--- src/rtl/mips_pkg.sv ---
// Shared encodings for the multicycle MIPS control/datapath boundary.
package mips_pkg;

  typedef enum logic [1:0] {
    PCSRC_ALU    = 2'b00,
    PCSRC_ALUOUT = 2'b01,
    PCSRC_JUMP   = 2'b10,
    PCSRC_HOLD   = 2'b11
  } pcsrc_e;

  typedef enum logic [1:0] {
    ALUOP_ADD   = 2'b00,
    ALUOP_SUB   = 2'b01,
    ALUOP_RTYPE = 2'b10,
    ALUOP_BNE   = 2'b11
  } aluop_e;

  localparam logic [5:0] OP_RTYPE = 6'h00;
  localparam logic [5:0] OP_J     = 6'h02;
  localparam logic [5:0] OP_BEQ   = 6'h04;
  localparam logic [5:0] OP_BNE   = 6'h05;
  localparam logic [5:0] OP_ADDI  = 6'h08;
  localparam logic [5:0] OP_LW    = 6'h23;
  localparam logic [5:0] OP_SW    = 6'h2B;

endpackage

--- src/rtl/mips_pc_ir_unit_if.sv ---
// Control, memory and datapath signals between the FSM side and the PC/IR stage.
interface mips_pc_ir_unit_if
  import mips_pkg::*;
#(
  parameter int unsigned WIDTH = 32
);
  logic             PCWriteCond;
  logic             PCWrite;
  logic             IRWrite;
  logic             IorD;
  pcsrc_e           PCSource;
  aluop_e           ALUOp;
  logic [WIDTH-1:0] mem_rdata;
  logic [WIDTH-1:0] alu_result;
  logic             alu_zero;
  logic [WIDTH-1:0] rd1;
  logic [WIDTH-1:0] rd2;

  logic [WIDTH-1:0] pc;
  logic [WIDTH-1:0] mem_addr;
  logic [WIDTH-1:0] instr;
  logic [5:0]       op;
  logic [WIDTH-1:0] mdr;
  logic [WIDTH-1:0] reg_a;
  logic [WIDTH-1:0] reg_b;
  logic [WIDTH-1:0] alu_out;
  logic             pc_en;
  logic             pc_misaligned;
  logic [31:0]      instr_count;

  modport master (
    output PCWriteCond, PCWrite, IRWrite, IorD, PCSource, ALUOp,
    output mem_rdata, alu_result, alu_zero, rd1, rd2,
    input  pc, mem_addr, instr, op, mdr, reg_a, reg_b, alu_out,
    input  pc_en, pc_misaligned, instr_count
  );

  modport slave (
    input  PCWriteCond, PCWrite, IRWrite, IorD, PCSource, ALUOp,
    input  mem_rdata, alu_result, alu_zero, rd1, rd2,
    output pc, mem_addr, instr, op, mdr, reg_a, reg_b, alu_out,
    output pc_en, pc_misaligned, instr_count
  );
endinterface

--- src/rtl/mips_en_reg.sv ---
// Register with synchronous active-high reset and load enable.
module mips_en_reg #(
  parameter int unsigned          WIDTH     = 32,
  parameter logic [WIDTH-1:0]     RESET_VAL = '0
) (
  input  logic             clk,
  input  logic             rst,
  input  logic             en,
  input  logic [WIDTH-1:0] d,
  output logic [WIDTH-1:0] q
);
  always_ff @(posedge clk) begin
    if (rst)     q <= RESET_VAL;
    else if (en) q <= d;
  end
endmodule

--- src/rtl/mips_pc_ir_unit.sv ---
// Multicycle MIPS state-holding stage: PC, IR, MDR, A, B, ALUOut, branch resolve,
// memory address mux and a saturating instruction-fetch counter.
module mips_pc_ir_unit
  import mips_pkg::*;
#(
  parameter int unsigned      WIDTH    = 32,
  parameter logic [WIDTH-1:0] RESET_PC = '0
) (
  input  logic             clk,
  input  logic             rst,
  mips_pc_ir_unit_if.slave bus
);
  logic             w_take;
  logic             w_pc_en;
  logic             w_mis_set;
  logic             w_cnt_en;
  logic [WIDTH-1:0] w_next_pc;
  logic [WIDTH-1:0] r_pc;
  logic [WIDTH-1:0] r_instr;
  logic [WIDTH-1:0] r_alu_out;
  logic [31:0]      r_count;
  logic             r_mis;

  assign w_take  = (bus.ALUOp == ALUOP_BNE) ? ~bus.alu_zero : bus.alu_zero;
  assign w_pc_en = bus.PCWrite | (bus.PCWriteCond & w_take);

  // Jump target concatenation fixes the datapath at 32 bits.
  always_comb begin
    w_next_pc = r_pc;
    case (bus.PCSource)
      PCSRC_ALU:    w_next_pc = bus.alu_result;
      PCSRC_ALUOUT: w_next_pc = r_alu_out;
      PCSRC_JUMP:   w_next_pc = {r_pc[31:28], r_instr[25:0], 2'b00};
      PCSRC_HOLD:   w_next_pc = r_pc;
      default:      w_next_pc = r_pc;
    endcase
  end

  assign w_mis_set = w_pc_en & (w_next_pc[1:0] != 2'b00);
  assign w_cnt_en  = bus.IRWrite & ~(&r_count);

  mips_en_reg #(.WIDTH(WIDTH), .RESET_VAL(RESET_PC)) u_pc (
    .clk(clk), .rst(rst), .en(w_pc_en), .d(w_next_pc), .q(r_pc)
  );
  mips_en_reg #(.WIDTH(WIDTH), .RESET_VAL('0)) u_ir (
    .clk(clk), .rst(rst), .en(bus.IRWrite), .d(bus.mem_rdata), .q(r_instr)
  );
  mips_en_reg #(.WIDTH(WIDTH), .RESET_VAL('0)) u_mdr (
    .clk(clk), .rst(rst), .en(1'b1), .d(bus.mem_rdata), .q(bus.mdr)
  );
  mips_en_reg #(.WIDTH(WIDTH), .RESET_VAL('0)) u_a (
    .clk(clk), .rst(rst), .en(1'b1), .d(bus.rd1), .q(bus.reg_a)
  );
  mips_en_reg #(.WIDTH(WIDTH), .RESET_VAL('0)) u_b (
    .clk(clk), .rst(rst), .en(1'b1), .d(bus.rd2), .q(bus.reg_b)
  );
  mips_en_reg #(.WIDTH(WIDTH), .RESET_VAL('0)) u_alu_out (
    .clk(clk), .rst(rst), .en(1'b1), .d(bus.alu_result), .q(r_alu_out)
  );
  mips_en_reg #(.WIDTH(32), .RESET_VAL('0)) u_count (
    .clk(clk), .rst(rst), .en(w_cnt_en), .d(r_count + 32'd1), .q(r_count)
  );
  // Sticky flag: once set only reset clears it.
  mips_en_reg #(.WIDTH(1), .RESET_VAL(1'b0)) u_mis (
    .clk(clk), .rst(rst), .en(w_mis_set), .d(1'b1), .q(r_mis)
  );

  assign bus.pc            = r_pc;
  assign bus.instr         = r_instr;
  assign bus.alu_out       = r_alu_out;
  assign bus.op            = r_instr[31:26];
  assign bus.mem_addr      = bus.IorD ? r_alu_out : r_pc;
  assign bus.pc_en         = w_pc_en;
  assign bus.pc_misaligned = r_mis;
  assign bus.instr_count   = r_count;
endmodule

--- src/flat_wrapper.sv ---
// flat-port wrapper written by rule: the top's interface ports become plain ports
module mips_pc_ir_unit_flat import mips_pkg::*;
#(
  parameter int unsigned      WIDTH    = 32,
  parameter logic [WIDTH-1:0] RESET_PC = '0
)
  (clk, rst, bus_PCWriteCond, bus_PCWrite, bus_IRWrite, bus_IorD, bus_PCSource, bus_ALUOp, bus_mem_rdata, bus_alu_result, bus_alu_zero, bus_rd1, bus_rd2, bus_pc, bus_mem_addr, bus_instr, bus_op, bus_mdr, bus_reg_a, bus_reg_b, bus_alu_out, bus_pc_en, bus_pc_misaligned, bus_instr_count);
  mips_pc_ir_unit_if #(.WIDTH(WIDTH)) bus_i ();
  input  logic clk;
  input  logic rst;
  input wire logic [$bits(bus_i.PCWriteCond)-1:0] bus_PCWriteCond;
  input wire logic [$bits(bus_i.PCWrite)-1:0] bus_PCWrite;
  input wire logic [$bits(bus_i.IRWrite)-1:0] bus_IRWrite;
  input wire logic [$bits(bus_i.IorD)-1:0] bus_IorD;
  input wire logic [$bits(bus_i.PCSource)-1:0] bus_PCSource;
  input wire logic [$bits(bus_i.ALUOp)-1:0] bus_ALUOp;
  input wire logic [$bits(bus_i.mem_rdata)-1:0] bus_mem_rdata;
  input wire logic [$bits(bus_i.alu_result)-1:0] bus_alu_result;
  input wire logic [$bits(bus_i.alu_zero)-1:0] bus_alu_zero;
  input wire logic [$bits(bus_i.rd1)-1:0] bus_rd1;
  input wire logic [$bits(bus_i.rd2)-1:0] bus_rd2;
  output wire logic [$bits(bus_i.pc)-1:0] bus_pc;
  output wire logic [$bits(bus_i.mem_addr)-1:0] bus_mem_addr;
  output wire logic [$bits(bus_i.instr)-1:0] bus_instr;
  output wire logic [$bits(bus_i.op)-1:0] bus_op;
  output wire logic [$bits(bus_i.mdr)-1:0] bus_mdr;
  output wire logic [$bits(bus_i.reg_a)-1:0] bus_reg_a;
  output wire logic [$bits(bus_i.reg_b)-1:0] bus_reg_b;
  output wire logic [$bits(bus_i.alu_out)-1:0] bus_alu_out;
  output wire logic [$bits(bus_i.pc_en)-1:0] bus_pc_en;
  output wire logic [$bits(bus_i.pc_misaligned)-1:0] bus_pc_misaligned;
  output wire logic [$bits(bus_i.instr_count)-1:0] bus_instr_count;
  assign bus_i.PCWriteCond = bus_PCWriteCond;
  assign bus_i.PCWrite = bus_PCWrite;
  assign bus_i.IRWrite = bus_IRWrite;
  assign bus_i.IorD = bus_IorD;
  assign bus_i.PCSource = bus_PCSource;
  assign bus_i.ALUOp = bus_ALUOp;
  assign bus_i.mem_rdata = bus_mem_rdata;
  assign bus_i.alu_result = bus_alu_result;
  assign bus_i.alu_zero = bus_alu_zero;
  assign bus_i.rd1 = bus_rd1;
  assign bus_i.rd2 = bus_rd2;
  assign bus_pc = bus_i.pc;
  assign bus_mem_addr = bus_i.mem_addr;
  assign bus_instr = bus_i.instr;
  assign bus_op = bus_i.op;
  assign bus_mdr = bus_i.mdr;
  assign bus_reg_a = bus_i.reg_a;
  assign bus_reg_b = bus_i.reg_b;
  assign bus_alu_out = bus_i.alu_out;
  assign bus_pc_en = bus_i.pc_en;
  assign bus_pc_misaligned = bus_i.pc_misaligned;
  assign bus_instr_count = bus_i.instr_count;
  mips_pc_ir_unit #(.WIDTH(WIDTH), .RESET_PC(RESET_PC)) u_core (.clk(clk), .rst(rst), .bus(bus_i));
endmodule
--- config.mk ---
export PLATFORM = asap7
export DESIGN_NAME = mips_pc_ir_unit_flat
export DESIGN_NICKNAME = d
export VERILOG_FILES = /design/src/rtl/mips_pkg.sv /design/src/rtl/mips_pc_ir_unit_if.sv /design/src/rtl/mips_en_reg.sv /design/src/rtl/mips_pc_ir_unit.sv /design/src/flat_wrapper.sv
export SDC_FILE = /design/constraint.sdc
export NUM_CORES = 1
export LEC_CHECK = 0
export ABC_CLOCK_PERIOD_IN_PS = 420
export BUFFER_PORTS_ARGS = -buffer_cell BUFx3_ASAP7_75t_R
export CAP_MARGIN = 0
export CELL_PAD_IN_SITES_DETAIL_PLACEMENT = 2
export CELL_PAD_IN_SITES_GLOBAL_PLACEMENT = 2
export CORE_UTILIZATION = 31
export CORNER = TC
export CTS_BUF_LIST = BUFx4_ASAP7_75t_R
export CTS_CLUSTER_SIZE = 28
export DETAILED_ROUTE_END_ITERATION = 10
export PLACE_DENSITY = 0.91
export SLEW_MARGIN = 20
export SYNTH_ARGS = -nofsm -noshare
export SYNTH_HDL_FRONTEND = slang
export SYNTH_SLANG_ARGS = --single-unit
--- constraint.sdc ---
# times in ps, capacitances in fF
create_clock -name clk -period 420 [get_ports clk]
set_input_delay 63 -clock clk [delete_from_list [all_inputs] [get_ports clk]]
set_output_delay 63 -clock clk [all_outputs]
set_load 5 [all_outputs]
==> results of run 1 <==
flip-flops by register name (all words and copies together), names as in the netlist:
| signal | count |
|---|---|
| u_core.u_mis.q | 1 |
| u_core.u_b.q | 32 |
| u_core.u_ir.q | 32 |
| u_core.u_alu_out.q | 32 |
| u_core.u_count.q | 32 |
| u_core.u_mdr.q | 32 |
| u_core.u_a.q | 32 |
| u_core.u_pc.q | 32 |
per-stage QoR:
| step | util (%) | instance area [sq um] |
|---|---|---|
| floorplan | - | 136.2 |
| global placement | 39.60 | 172.0 |
| detailed placement | 39.60 | 172.0 |
| CTS | 45.35 | 197.0 |
| global route | 45.37 | 197.1 |
| finish | 45.37 | 197.1 |
cells in the final DEF, fill, tap and decap left out:
cell | Yosys | final
AND2x2 | 135 | 135
AND3x1 | 8 | 8
AND3x2 | 6 | 6
AND4x1 | 3 | 3
AO21x1 | 15 | 15
AO22x1 | 1 | 1
AO31x2 | 4 | 4
AO32x1 | 26 | 26
AOI211x1 | 2 | 2
AOI21x1 | 7 | 7
AOI221x1 | 29 | 29
BUFx10 | 0 | 1
BUFx2 | 64 | 256
BUFx3 | 0 | 411
BUFx4 | 0 | 58
BUFx6f | 2 | 3
DFFHQNx1 | 225 | 225
INVx1 | 230 | 229
INVx2 | 2 | 8
INVx3 | 0 | 2
INVx4 | 0 | 1
NAND2x1 | 125 | 125
NOR2x1 | 9 | 9
NOR3x1 | 3 | 3
OA211x2 | 49 | 49
OA21x2 | 38 | 38
OAI21x1 | 11 | 11
OR2x2 | 4 | 4
OR2x4 | 1 | 1
OR3x1 | 23 | 23
OR4x1 | 18 | 18
OR4x2 | 1 | 1
OR5x1 | 13 | 13
XNOR2x2 | 1 | 1
worst max-delay path, cell delays in order, from the launching register on:
cell,delay (ps)
DFFHQNx1,74
OR5x1,60
OR3x1,44
OR4x1,88
AO21x1,41
OA211x2,35
layer usage:
| metal | vias to the layer above | wire, um | global-route usage [%] |
|---|---|---|---|
| M7 | - | 0 | 0 |
| M6 | 0 | 0 | 0 |
| M5 | 0 | 281 | 4.241 |
| M4 | 284 | 539 | 5.478 |
| M3 | 747 | 2618 | 25.28 |
| M2 | 6573 | 1857 | 23.06 |
| M1 | 4655 | - | - |
cells in the mapped netlist:
master and instances:
AND2x2 135, AND3x1 8, AND3x2 6, AND4x1 3, AO21x1 15, AO22x1 1
AO31x2 4, AO32x1 26, AOI211x1 2, AOI21x1 7, AOI221x1 29, BUFx12f 1
BUFx2 64, BUFx4f 1, BUFx6f 2, DFFHQNx1 225, INVx1 230, INVx2 2
NAND2x1 125, NOR2x1 9, NOR3x1 3, OA211x2 49, OA21x2 38, OAI21x1 11
OR2x2 4, OR2x4 1, OR3x1 23, OR4x1 18, OR4x2 1, OR5x1 13
XNOR2x2 1
worst max-delay path by stage:
stage / slack (ps) / cells past startpoint / endpoint / startpoint
after floorplan: 118 / 7 / u_core.u_count.q[0] / u_core.u_count.q[11]
after global placement: 76 / 5 / u_core.u_count.q[0] / u_core.u_count.q[11]
after detailed placement: 71 / 5 / u_core.u_count.q[0] / u_core.u_count.q[11]
after CTS: 67 / 5 / u_core.u_count.q[7] / u_core.u_count.q[11]
after global routing: 57 / 5 / u_core.u_count.q[7] / u_core.u_count.q[11]
final: 63 / 5 / u_core.u_count.q[7] / u_core.u_count.q[11]
cells by family (layout without fill, tap and decap cells):
logic type | count (synthesis) | count (layout) | synth area share [%]
AND/OR/NAND/NOR | 349 | 349 | 23.18
flip-flops | 225 | 225 | 48.16
AO/OA/AOI/OAI | 182 | 182 | 17.16
buffers and inverters | 300 | 969 | 11.39
XOR/XNOR | 1 | 1 | 0.1177
layout make-up:
cell class                      count  area, sq um  share of cell area (%)
Tap cell                          154        4.491                   2.278
Clock buffer                       58        5.919                   3.003
Timing Repair Buffer              671        55.26                   28.03
Sequential cell                   225        65.61                   33.29
Multi-Input combinational cell    532        55.11                   27.96
Clock inverter                      8       0.4957                  0.2515
Inverter                          232        10.22                   5.185
power breakdown:
group / internal [mW] / switching [mW]
Clock: 0.249 / 0.243
Combinational: 0.166 / 0.193
Sequential: 0.663 / 0.0217
Total: 1.08 / 0.458
repair_timing:
item                                   in CTS  in global routing
endpoints found under the hold margin     160                  1
hold buffers                              255                  1
setup buffers                               0                  0
==> flow_summary.json, run 1 <==
{
  "outcome": "complete, no violations",
  "synth_top_cell_area_share_pct": 48.16,
  "crit_type": "reg -> reg",
  "die_x_um": 22.96,
  "hold_ws_ps": 11.01,
  "ys_warn_count": 1,
  "die_area_sq_um": 527.3,
  "gp_congestion": 0.6089,
  "reg2reg_depth": 5,
  "drc_errors": 0,
  "clk_latency_ps": 98,
  "fin_cells": 1880,
  "grtUsageTotal_pct": 11.92,
  "wl_per_cell_um": 2.816,
  "ys_seq_elements": 225,
  "io_pins": 403,
  "avgSynthCellArea_sq_um": 0.1289,
  "maxSlewHeadroom_pct": 32.76,
  "synth_nets": 1196,
  "grt_max_degree": 79,
  "die_y_um": 22.96,
  "rsz0062_at_grt": "no",
  "root_buffer": "BUFx4",
  "layout_worst_path_cycle_share_pct": 85.10,
  "max_freq_ghz": 2.798,
  "ys_seq_area_share_pct": 48.16,
  "synth.largest_area_cell": "DFFHQNx1",
  "drive_above_1_share_pct": 56.72,
  "wl_um": 5295,
  "ys_types": 31,
  "io_buffers": 402,
  "core-area_sq_um": 434.5,
  "grt-ovfl-total": 0,
  "p_total_mw": 1.537,
  "cts_tree": "built",
  "dp_hpwl_um": 3399,
  "fin_setup_tns_ps": 0,
  "r2r_end": "u_core.u_count.q[7]",
  "worstPathRequired_ps": 508,
  "fin_crit_ps": 357.4,
  "worstMarginPinSlew_ps": 215.2,
  "arrival_ps": 445,
  "cellLeakagePower_nw": 179.7,
  "dp_slack_ps": 70.81,
  "areaGrowthSynthToFinish_pct": 44.68,
  "clk_path_buf_depth": 3,
  "hold_viol_final": 0,
  "antenna_left": 0,
  "hold_end": "u_core.u_count.q[0]",
  "cts.sinks": 225,
  "powerDensity_mw_per_mm2": 7800,
  "grt_pass1_wl_um": 7779,
  "r2r_start": "u_core.u_count.q[11]",
  "post_cts_resized": 0,
  "min_from": "bus_IRWrite",
  "tritoncts.num_buffers": 41,
  "first_iter_violations": 155,
  "placementRows": 77,
  "setup-violations-final": 0,
  "grt_pass1_vias": 12600,
  "r2r_slack_ps": 63,
  "maxCapViolations": 0,
  "hold_class": "in -> reg",
  "start_kind": "register",
  "synthCells": 1057,
  "min_path_cells": 3,
  "placed_cells": 1558,
  "diodes": 0,
  "drt_pass1_iterations": 4,
  "via_count": 12260,
  "path_max_fanout": 16,
  "slew_viol_final": 0,
  "setup_slack_ps": 62.58,
  "num-fill-cells": 2888,
  "synthesis.area_sq_um": 136.2,
  "htree_levels": 2,
  "synth.area.top_cells": "DFFHQNx1 (48%), AND2x2 (8.7%), NAND2x1 (8.0%)",
  "final_nets": 1842,
  "start_util_pct": 31.36,
  "via_per_inst": 6.521,
  "ir_drop_uv": 2237,
  "clk_pin_slew_ps": 18,
  "cp-end-kind": "register",
  "fin_worst_skew_ps": 7.814
}
Power figures use the tool's default switching activity.
==> inputs of run 2 (changes only) <==
--- a/config.mk
+++ b/config.mk
@@ -5,18 +5,18 @@
 export SDC_FILE = /design/constraint.sdc
 export NUM_CORES = 1
 export LEC_CHECK = 0
-export ABC_CLOCK_PERIOD_IN_PS = 420
+export ABC_CLOCK_PERIOD_IN_PS = 465
 export BUFFER_PORTS_ARGS = -buffer_cell BUFx3_ASAP7_75t_R
 export CAP_MARGIN = 0
 export CELL_PAD_IN_SITES_DETAIL_PLACEMENT = 2
 export CELL_PAD_IN_SITES_GLOBAL_PLACEMENT = 2
-export CORE_UTILIZATION = 31
+export CORE_UTILIZATION = 34
 export CORNER = TC
 export CTS_BUF_LIST = BUFx4_ASAP7_75t_R
 export CTS_CLUSTER_SIZE = 28
 export DETAILED_ROUTE_END_ITERATION = 10
-export PLACE_DENSITY = 0.91
-export SLEW_MARGIN = 20
+export PLACE_DENSITY = 0.95
+export SLEW_MARGIN = 10
 export SYNTH_ARGS = -nofsm -noshare
 export SYNTH_HDL_FRONTEND = slang
 export SYNTH_SLANG_ARGS = --single-unit
==> constraint.sdc (replaced) <==
# times in ps, capacitances in fF
create_clock -name clk -period 465 [get_ports clk]
set_input_delay 69.75 -clock clk [delete_from_list [all_inputs] [get_ports clk]]
set_output_delay 69.75 -clock clk [all_outputs]
set_load 5 [all_outputs]
==> run 2 against run 1 <==
  * Setup slack improved by 32 ps
  * Clock skew rose by 0.85 ps
  * Design area fell by 3.0%
  * Critical path type unchanged
  * Count of clock-buffer cells in the layout did not move
  * Wire length rose by 5.0%
  * Largest cell class unchanged
  * Combinational power fell by 12%
  * Hold slack got worse by 3.4 ps
==> flow_summary.json, run 2 (same netlist as run 1, synthesis figures left out) <==
{
  "outcome": "complete, no violations",
  "worstPathCellList": "OR4x1, NOR2x1, AND4x1, BUFx3, OR3x1, AND3x2",
  "grt_pass1_wl_um": 7557,
  "finish.utilization_pct": 48.54,
  "start_kind": "register",
  "post_cts_resized": 0,
  "via_per_inst": 6.781,
  "ir_drop_uv": 1466,
  "wl_um": 5560,
  "fin_worst_skew_ps": 8.665,
  "via_count": 12170,
  "mostFrequentLayoutCell": "BUFx3",
  "grt_max_degree": 84,
  "die_y_um": 22.02,
  "first_iter_violations": 196,
  "layout_worst_path_cycle_share_pct": 79.75,
  "arrival_ps": 457,
  "io_pins": 403,
  "hold_viol_final": 0,
  "crit_path_top_delay_cell": "AND4x1",
  "worstPathRequired_ps": 552,
  "tritoncts.num_buffers": 41,
  "grt_pass1_vias": 12110,
  "cts_setup_buffers": 0,
  "die_area_sq_um": 484.7,
  "cellLeakagePower_nw": 174.2,
  "core-area_sq_um": 393.8,
  "path_max_fanout": 15,
  "root_buffer": "BUFx4",
  "crit_type": "reg -> reg",
  "htree_levels": 2,
  "min_path_cells": 3,
  "rsz0062_at_grt": "no",
  "io_buffers": 402,
  "cts.sinks": 225,
  "reg2reg_depth": 6,
  "worstMarginPinSlew_ps": 221.6,
  "diodes": 0,
  "r2r_end": "u_core.u_count.q[29]",
  "maxSlewHeadroom_pct": 30.74,
  "fin_crit_ps": 370.8,
  "setup-violations-final": 0,
  "gp_congestion": 0.5881,
  "drive_above_1_share_pct": 54.70,
  "min_from": "bus_rd2[31]",
  "worstPathBufferInverterCount": 1,
  "dp_slack_ps": 103.8,
  "clk_path_buf_depth": 3,
  "max_stage_delay_ps": 81,
  "fin_setup_tns_ps": 0,
  "hold_class": "in -> reg",
  "dp_hpwl_um": 3416,
  "hold_ws_ps": 7.563,
  "p_total_mw": 1.388,
  "cp_top_family": "simple AND/OR/NAND/NOR gates",
  "clk_latency_ps": 99,
  "r2r_slack_ps": 94,
  "grt-ovfl-total": 0,
  "cts_tree": "built",
  "mostFrequentLayoutCells": "BUFx3 (410), INVx1 (229), DFFHQNx1 (225)",
  "antenna_left": 0,
  "drc_errors": 0,
  "die_x_um": 22.02,
  "wl_per_cell_um": 3.097,
  "final_nets": 1763,
  "hold_end": "u_core.u_b.q[31]",
  "slew_viol_final": 0,
  "clk_pin_slew_ps": 18,
  "placementRows": 73,
  "setup_slack_ps": 94.17,
  "grtUsageTotal_pct": 12.76,
  "areaGrowthSynthToFinish_pct": 40.31,
  "maxCapViolations": 0,
  "r2r_start": "u_core.u_count.q[26]",
  "powerDensity_mw_per_mm2": 7260,
  "holdBufCountCts": 128,
  "start_util_pct": 34.59,
  "cp-end-kind": "register",
  "drt_pass1_iterations": 4,
  "max_freq_ghz": 2.697
}
run 2: cell types whose count changed in the layout (fill, tap and decap cells not counted):
cell,delta
BUFx2,-77
INVx2,+2
BUFx3,-1
BUFx6f,-1
INVx3,-1
INVx4,+1
run 2: report_power, final:
part	total (mW)	leakage (nW)	internal, mW	switching [mW]
Combinational	0.317	116	0.142	0.175
Clock	0.452	7.51	0.227	0.225
Sequential	0.619	50.9	0.599	0.0204
run 2: per-stage QoR:
stage / instances / cell area, sq um
floorplan: 1057 / 136.2
finish: 1795 / 191.2
detailed placement: 1548 / 171.6
global placement: 1548 / 171.6
global route: 1795 / 191.2
CTS: 1744 / 187.4
run 2: final cells by class:
type	count	area, sq um
multi-input combinational	532	55.11
fill	2633	202.6
sequential	225	65.61
clock buffer	58	5.919
timing repair buffer	592	49.41
tap	146	4.257
inverter	232	10.22
clock inverter	10	0.6269
run 2: worst max path at each step:
stage          slack [ps]              endpoint  cells after the start                  from
2_1_floorplan         163   u_core.u_count.q[0]                      7  u_core.u_count.q[11]
3_3_place_gp          113  u_core.u_count.q[21]                      6  u_core.u_count.q[26]
3_5_place_dp          104  u_core.u_count.q[29]                      6  u_core.u_count.q[26]
4_1_cts               107  u_core.u_count.q[21]                      6  u_core.u_count.q[26]
5_1_grt                85  u_core.u_count.q[29]                      6  u_core.u_count.q[26]
6_report               94  u_core.u_count.q[29]                      6  u_core.u_count.q[26]
run 2: worst register-to-register path, stage by stage (launching register included):
cell      delay, ps
DFFHQNx1         65
OR4x1            62
NOR2x1           38
AND4x1           82
BUFx3            52
OR3x1            35
AND3x2           28
run 2: metal layers:
| layer | routed length (um) | GRT usage [%] |
|---|---|---|
| M4 | 578 | 6.439 |
| M5 | 277 | 4.046 |
| M3 | 2854 | 28.03 |
| M6 | 0 | 0 |
| M7 | 0 | 0 |
| M2 | 1850 | 23.42 |
==> inputs of run 3 (changes only) <==
--- a/config.mk
+++ b/config.mk
@@ -5,17 +5,17 @@
 export SDC_FILE = /design/constraint.sdc
 export NUM_CORES = 1
 export LEC_CHECK = 0
-export ABC_CLOCK_PERIOD_IN_PS = 465
+export ABC_CLOCK_PERIOD_IN_PS = 340
 export BUFFER_PORTS_ARGS = -buffer_cell BUFx3_ASAP7_75t_R
 export CAP_MARGIN = 0
 export CELL_PAD_IN_SITES_DETAIL_PLACEMENT = 2
 export CELL_PAD_IN_SITES_GLOBAL_PLACEMENT = 2
-export CORE_UTILIZATION = 34
+export CORE_UTILIZATION = 28
 export CORNER = TC
 export CTS_BUF_LIST = BUFx4_ASAP7_75t_R
 export CTS_CLUSTER_SIZE = 28
 export DETAILED_ROUTE_END_ITERATION = 10
-export PLACE_DENSITY = 0.95
+export PLACE_DENSITY = 0.87
 export SLEW_MARGIN = 10
 export SYNTH_ARGS = -nofsm -noshare
 export SYNTH_HDL_FRONTEND = slang
==> constraint.sdc (replaced) <==
# times in ps, capacitances in fF
create_clock -name clk -period 340 [get_ports clk]
set_input_delay 51 -clock clk [delete_from_list [all_inputs] [get_ports clk]]
set_output_delay 51 -clock clk [all_outputs]
set_load 5 [all_outputs]
==> run 3 against run 2 <==
  * Power increased by 41%
  * Wire length up 1.8%
  * Critical endpoint is now u_core.u_count.q[27]
  * Critical path type unchanged
  * Non-clock buffer count increased by 211
  * Largest power group unchanged
==> flow_summary.json, run 3 (same netlist as run 1, synthesis figures left out) <==
{
  "path_max_fanout": 8,
  "grt-ovfl-total": 0,
  "min_path_cells": 4,
  "gp_congestion": 0.6014,
  "internal-power_mw": 1.382,
  "fin_setup_tns_ps": 0,
  "root_buffer": "BUFx4",
  "via_count": 12920,
  "core-area_sq_um": 481.8,
  "arrival_ps": 403,
  "cpMostUsedCell": "OR5x1",
  "cts.sinks": 225,
  "worstPathCellList": "OR4x1, OR5x1, OR5x1, OR3x1, AOI21x1",
  "io_buffers": 402,
  "setup_slack_ps": 15.27,
  "worstPathBufferInverterCount": 0,
  "max_stage_delay_ps": 80,
  "grt_use_m3_pct": 23.78,
  "pwr-share-clk_pct": 32.8,
  "maxSlewHeadroom_pct": 31.82,
  "fin_crit_ps": 324.7,
  "crit_path_top_delay_cell": "OR5x1",
  "grtUsageTotal_pct": 10.98,
  "htree_levels": 2,
  "cts_tree": "built",
  "power_switching_mw": 0.5808,
  "powerDensity_mw_per_mm2": 9436,
  "grt_pass1_vias": 13040,
  "mostFrequentLayoutCells": "BUFx3 (419), BUFx2 (374), INVx1 (228)",
  "combPwrFrac_pct": 24.0,
  "hold_viol_final": 0,
  "reg2reg_depth": 5,
  "start_util_pct": 28.27,
  "use_m2_pct": 21.06,
  "final_nets": 1976,
  "slew_viol_final": 0,
  "fin_worst_skew_ps": 6.670,
  "hold_class": "in -> reg",
  "drc_errors": 0,
  "first_iter_violations": 198,
  "r2r_start": "u_core.u_count.q[4]",
  "min_from": "bus_mem_rdata[17]",
  "die_y_um": 24.06,
  "via_per_inst": 6.382,
  "grt_pass1_wl_um": 7900,
  "die_area_sq_um": 578.8,
  "cp_top_family": "simple AND/OR/NAND/NOR gates",
  "max_freq_ghz": 3.080,
  "crit_type": "reg -> reg",
  "grt_max_degree": 69,
  "grt_util_m4_pct": 5.142,
  "areaGrowthSynthToFinish_pct": 52.72,
  "worstPathRequired_ps": 418,
  "worstMarginPinSlew_ps": 218.2,
  "r2r_slack_ps": 15,
  "wl_per_cell_um": 2.794,
  "io_pins": 403,
  "clk_pin_slew_ps": 17,
  "clk_path_buf_depth": 3,
  "dp_hpwl_um": 3403,
  "seqPwrFrac_pct": 43.2,
  "tritoncts.num_buffers": 43,
  "busiest_layer": "M3",
  "netSwitchingFraction_pct": 29.58,
  "hold_ws_ps": 7.891,
  "mostFrequentLayoutCell": "BUFx3",
  "cp-end-kind": "register",
  "layout_worst_path_cycle_share_pct": 95.51,
  "maxCapViolations": 0,
  "ir_drop_uv": 4226,
  "hold_end": "u_core.u_mdr.q[17]",
  "drive_above_1_share_pct": 59.96,
  "wl_um": 5658,
  "start_kind": "register",
  "cellLeakagePower_nw": 192.5,
  "die_x_um": 24.06,
  "placementRows": 81,
  "clk_latency_ps": 99,
  "setup-violations-final": 0,
  "drt_pass1_iterations": 4,
  "rsz0062_at_grt": "no",
  "diodes": 0,
  "r2r_end": "u_core.u_count.q[27]",
  "antenna_left": 0,
  "dp_slack_ps": 19.12,
  "outcome": "complete, no violations"
}
==> run 3: cell types whose count changed in the layout (fill, tap and decap cells not counted), sizes merged <==
| cell | delta |
|---|---|
| BUF | +217 |
| INV | -3 |
==> run 3: power groups by stage <==
stage / clock network, mW / registers (mW) / logic (mW)
final: 0.644 / 0.848 / 0.471
after global routing: 0.688 / 0.849 / 0.489
after CTS: 0.648 / 0.846 / 0.453
after detailed placement: 0 / 0.871 / 0.389
after global placement: 0 / 0.870 / 0.385
after floorplan: 0 / 0.866 / 0.241
==> run 3: worst max-delay path by stage <==
| stage | from | to | slack (ps) | depth (start not counted) |
|---|---|---|---|---|
| 3_5_place_dp | u_core.u_count.q[4] | u_core.u_count.q[29] | 19 | 5 |
| 6_report | u_core.u_count.q[4] | u_core.u_count.q[27] | 15 | 5 |
| 3_3_place_gp | u_core.u_count.q[6] | u_core.u_count.q[29] | 26 | 5 |
| 2_1_floorplan | u_core.u_count.q[11] | u_core.u_count.q[0] | 38 | 7 |
| 5_1_grt | u_core.u_count.q[4] | u_core.u_count.q[27] | 5 | 5 |
| 4_1_cts | u_core.u_count.q[4] | u_core.u_count.q[27] | 17 | 5 |
==> run 3: worst register-to-register path, stage by stage (launching register included) <==
cell and delay [ps]:
DFFHQNx1 65, OR4x1 48, OR5x1 80, OR5x1 64, OR3x1 34, AOI21x1 13
==> run 3: area by class of cell <==
cell class / count / area, sq um
fillers: 3137 / 273.8
inverters: 232 / 10.24
clock buffers: 64 / 6.532
flip-flops and latches: 225 / 65.61
multi-input cells: 532 / 55.11
repair buffers: 803 / 65.38
clock inverters: 7 / 0.4666
well taps: 162 / 4.724
==> run 3: metrics by stage <==
stage | util (%) | std cells | area, sq um | power [mW]
finish | 43.18 | 2025 | 208.1 | 1.963
global route | 43.18 | 2025 | 208.1 | 2.026
CTS | 42.33 | 1969 | 204.0 | 1.947
detailed placement | 36.07 | 1580 | 173.8 | 1.260
global placement | 36.07 | 1580 | 173.8 | 1.255
floorplan | - | 1057 | 136.2 | 1.107
==> run 3: repair_timing <==
action,CTS,global route
setup buffers,0,0
hold buffers,318,56
gates resized for setup,0,0
hold endpoints to repair,189,56
==> run 3: per-layer routing <==
layer  routed length [um]  share of wire [%]
M2                   1977                 35
M3                   2874                 51
M4                    519                9.2
M5                    287                5.1
M6                      0                  0
M7                      0                  0
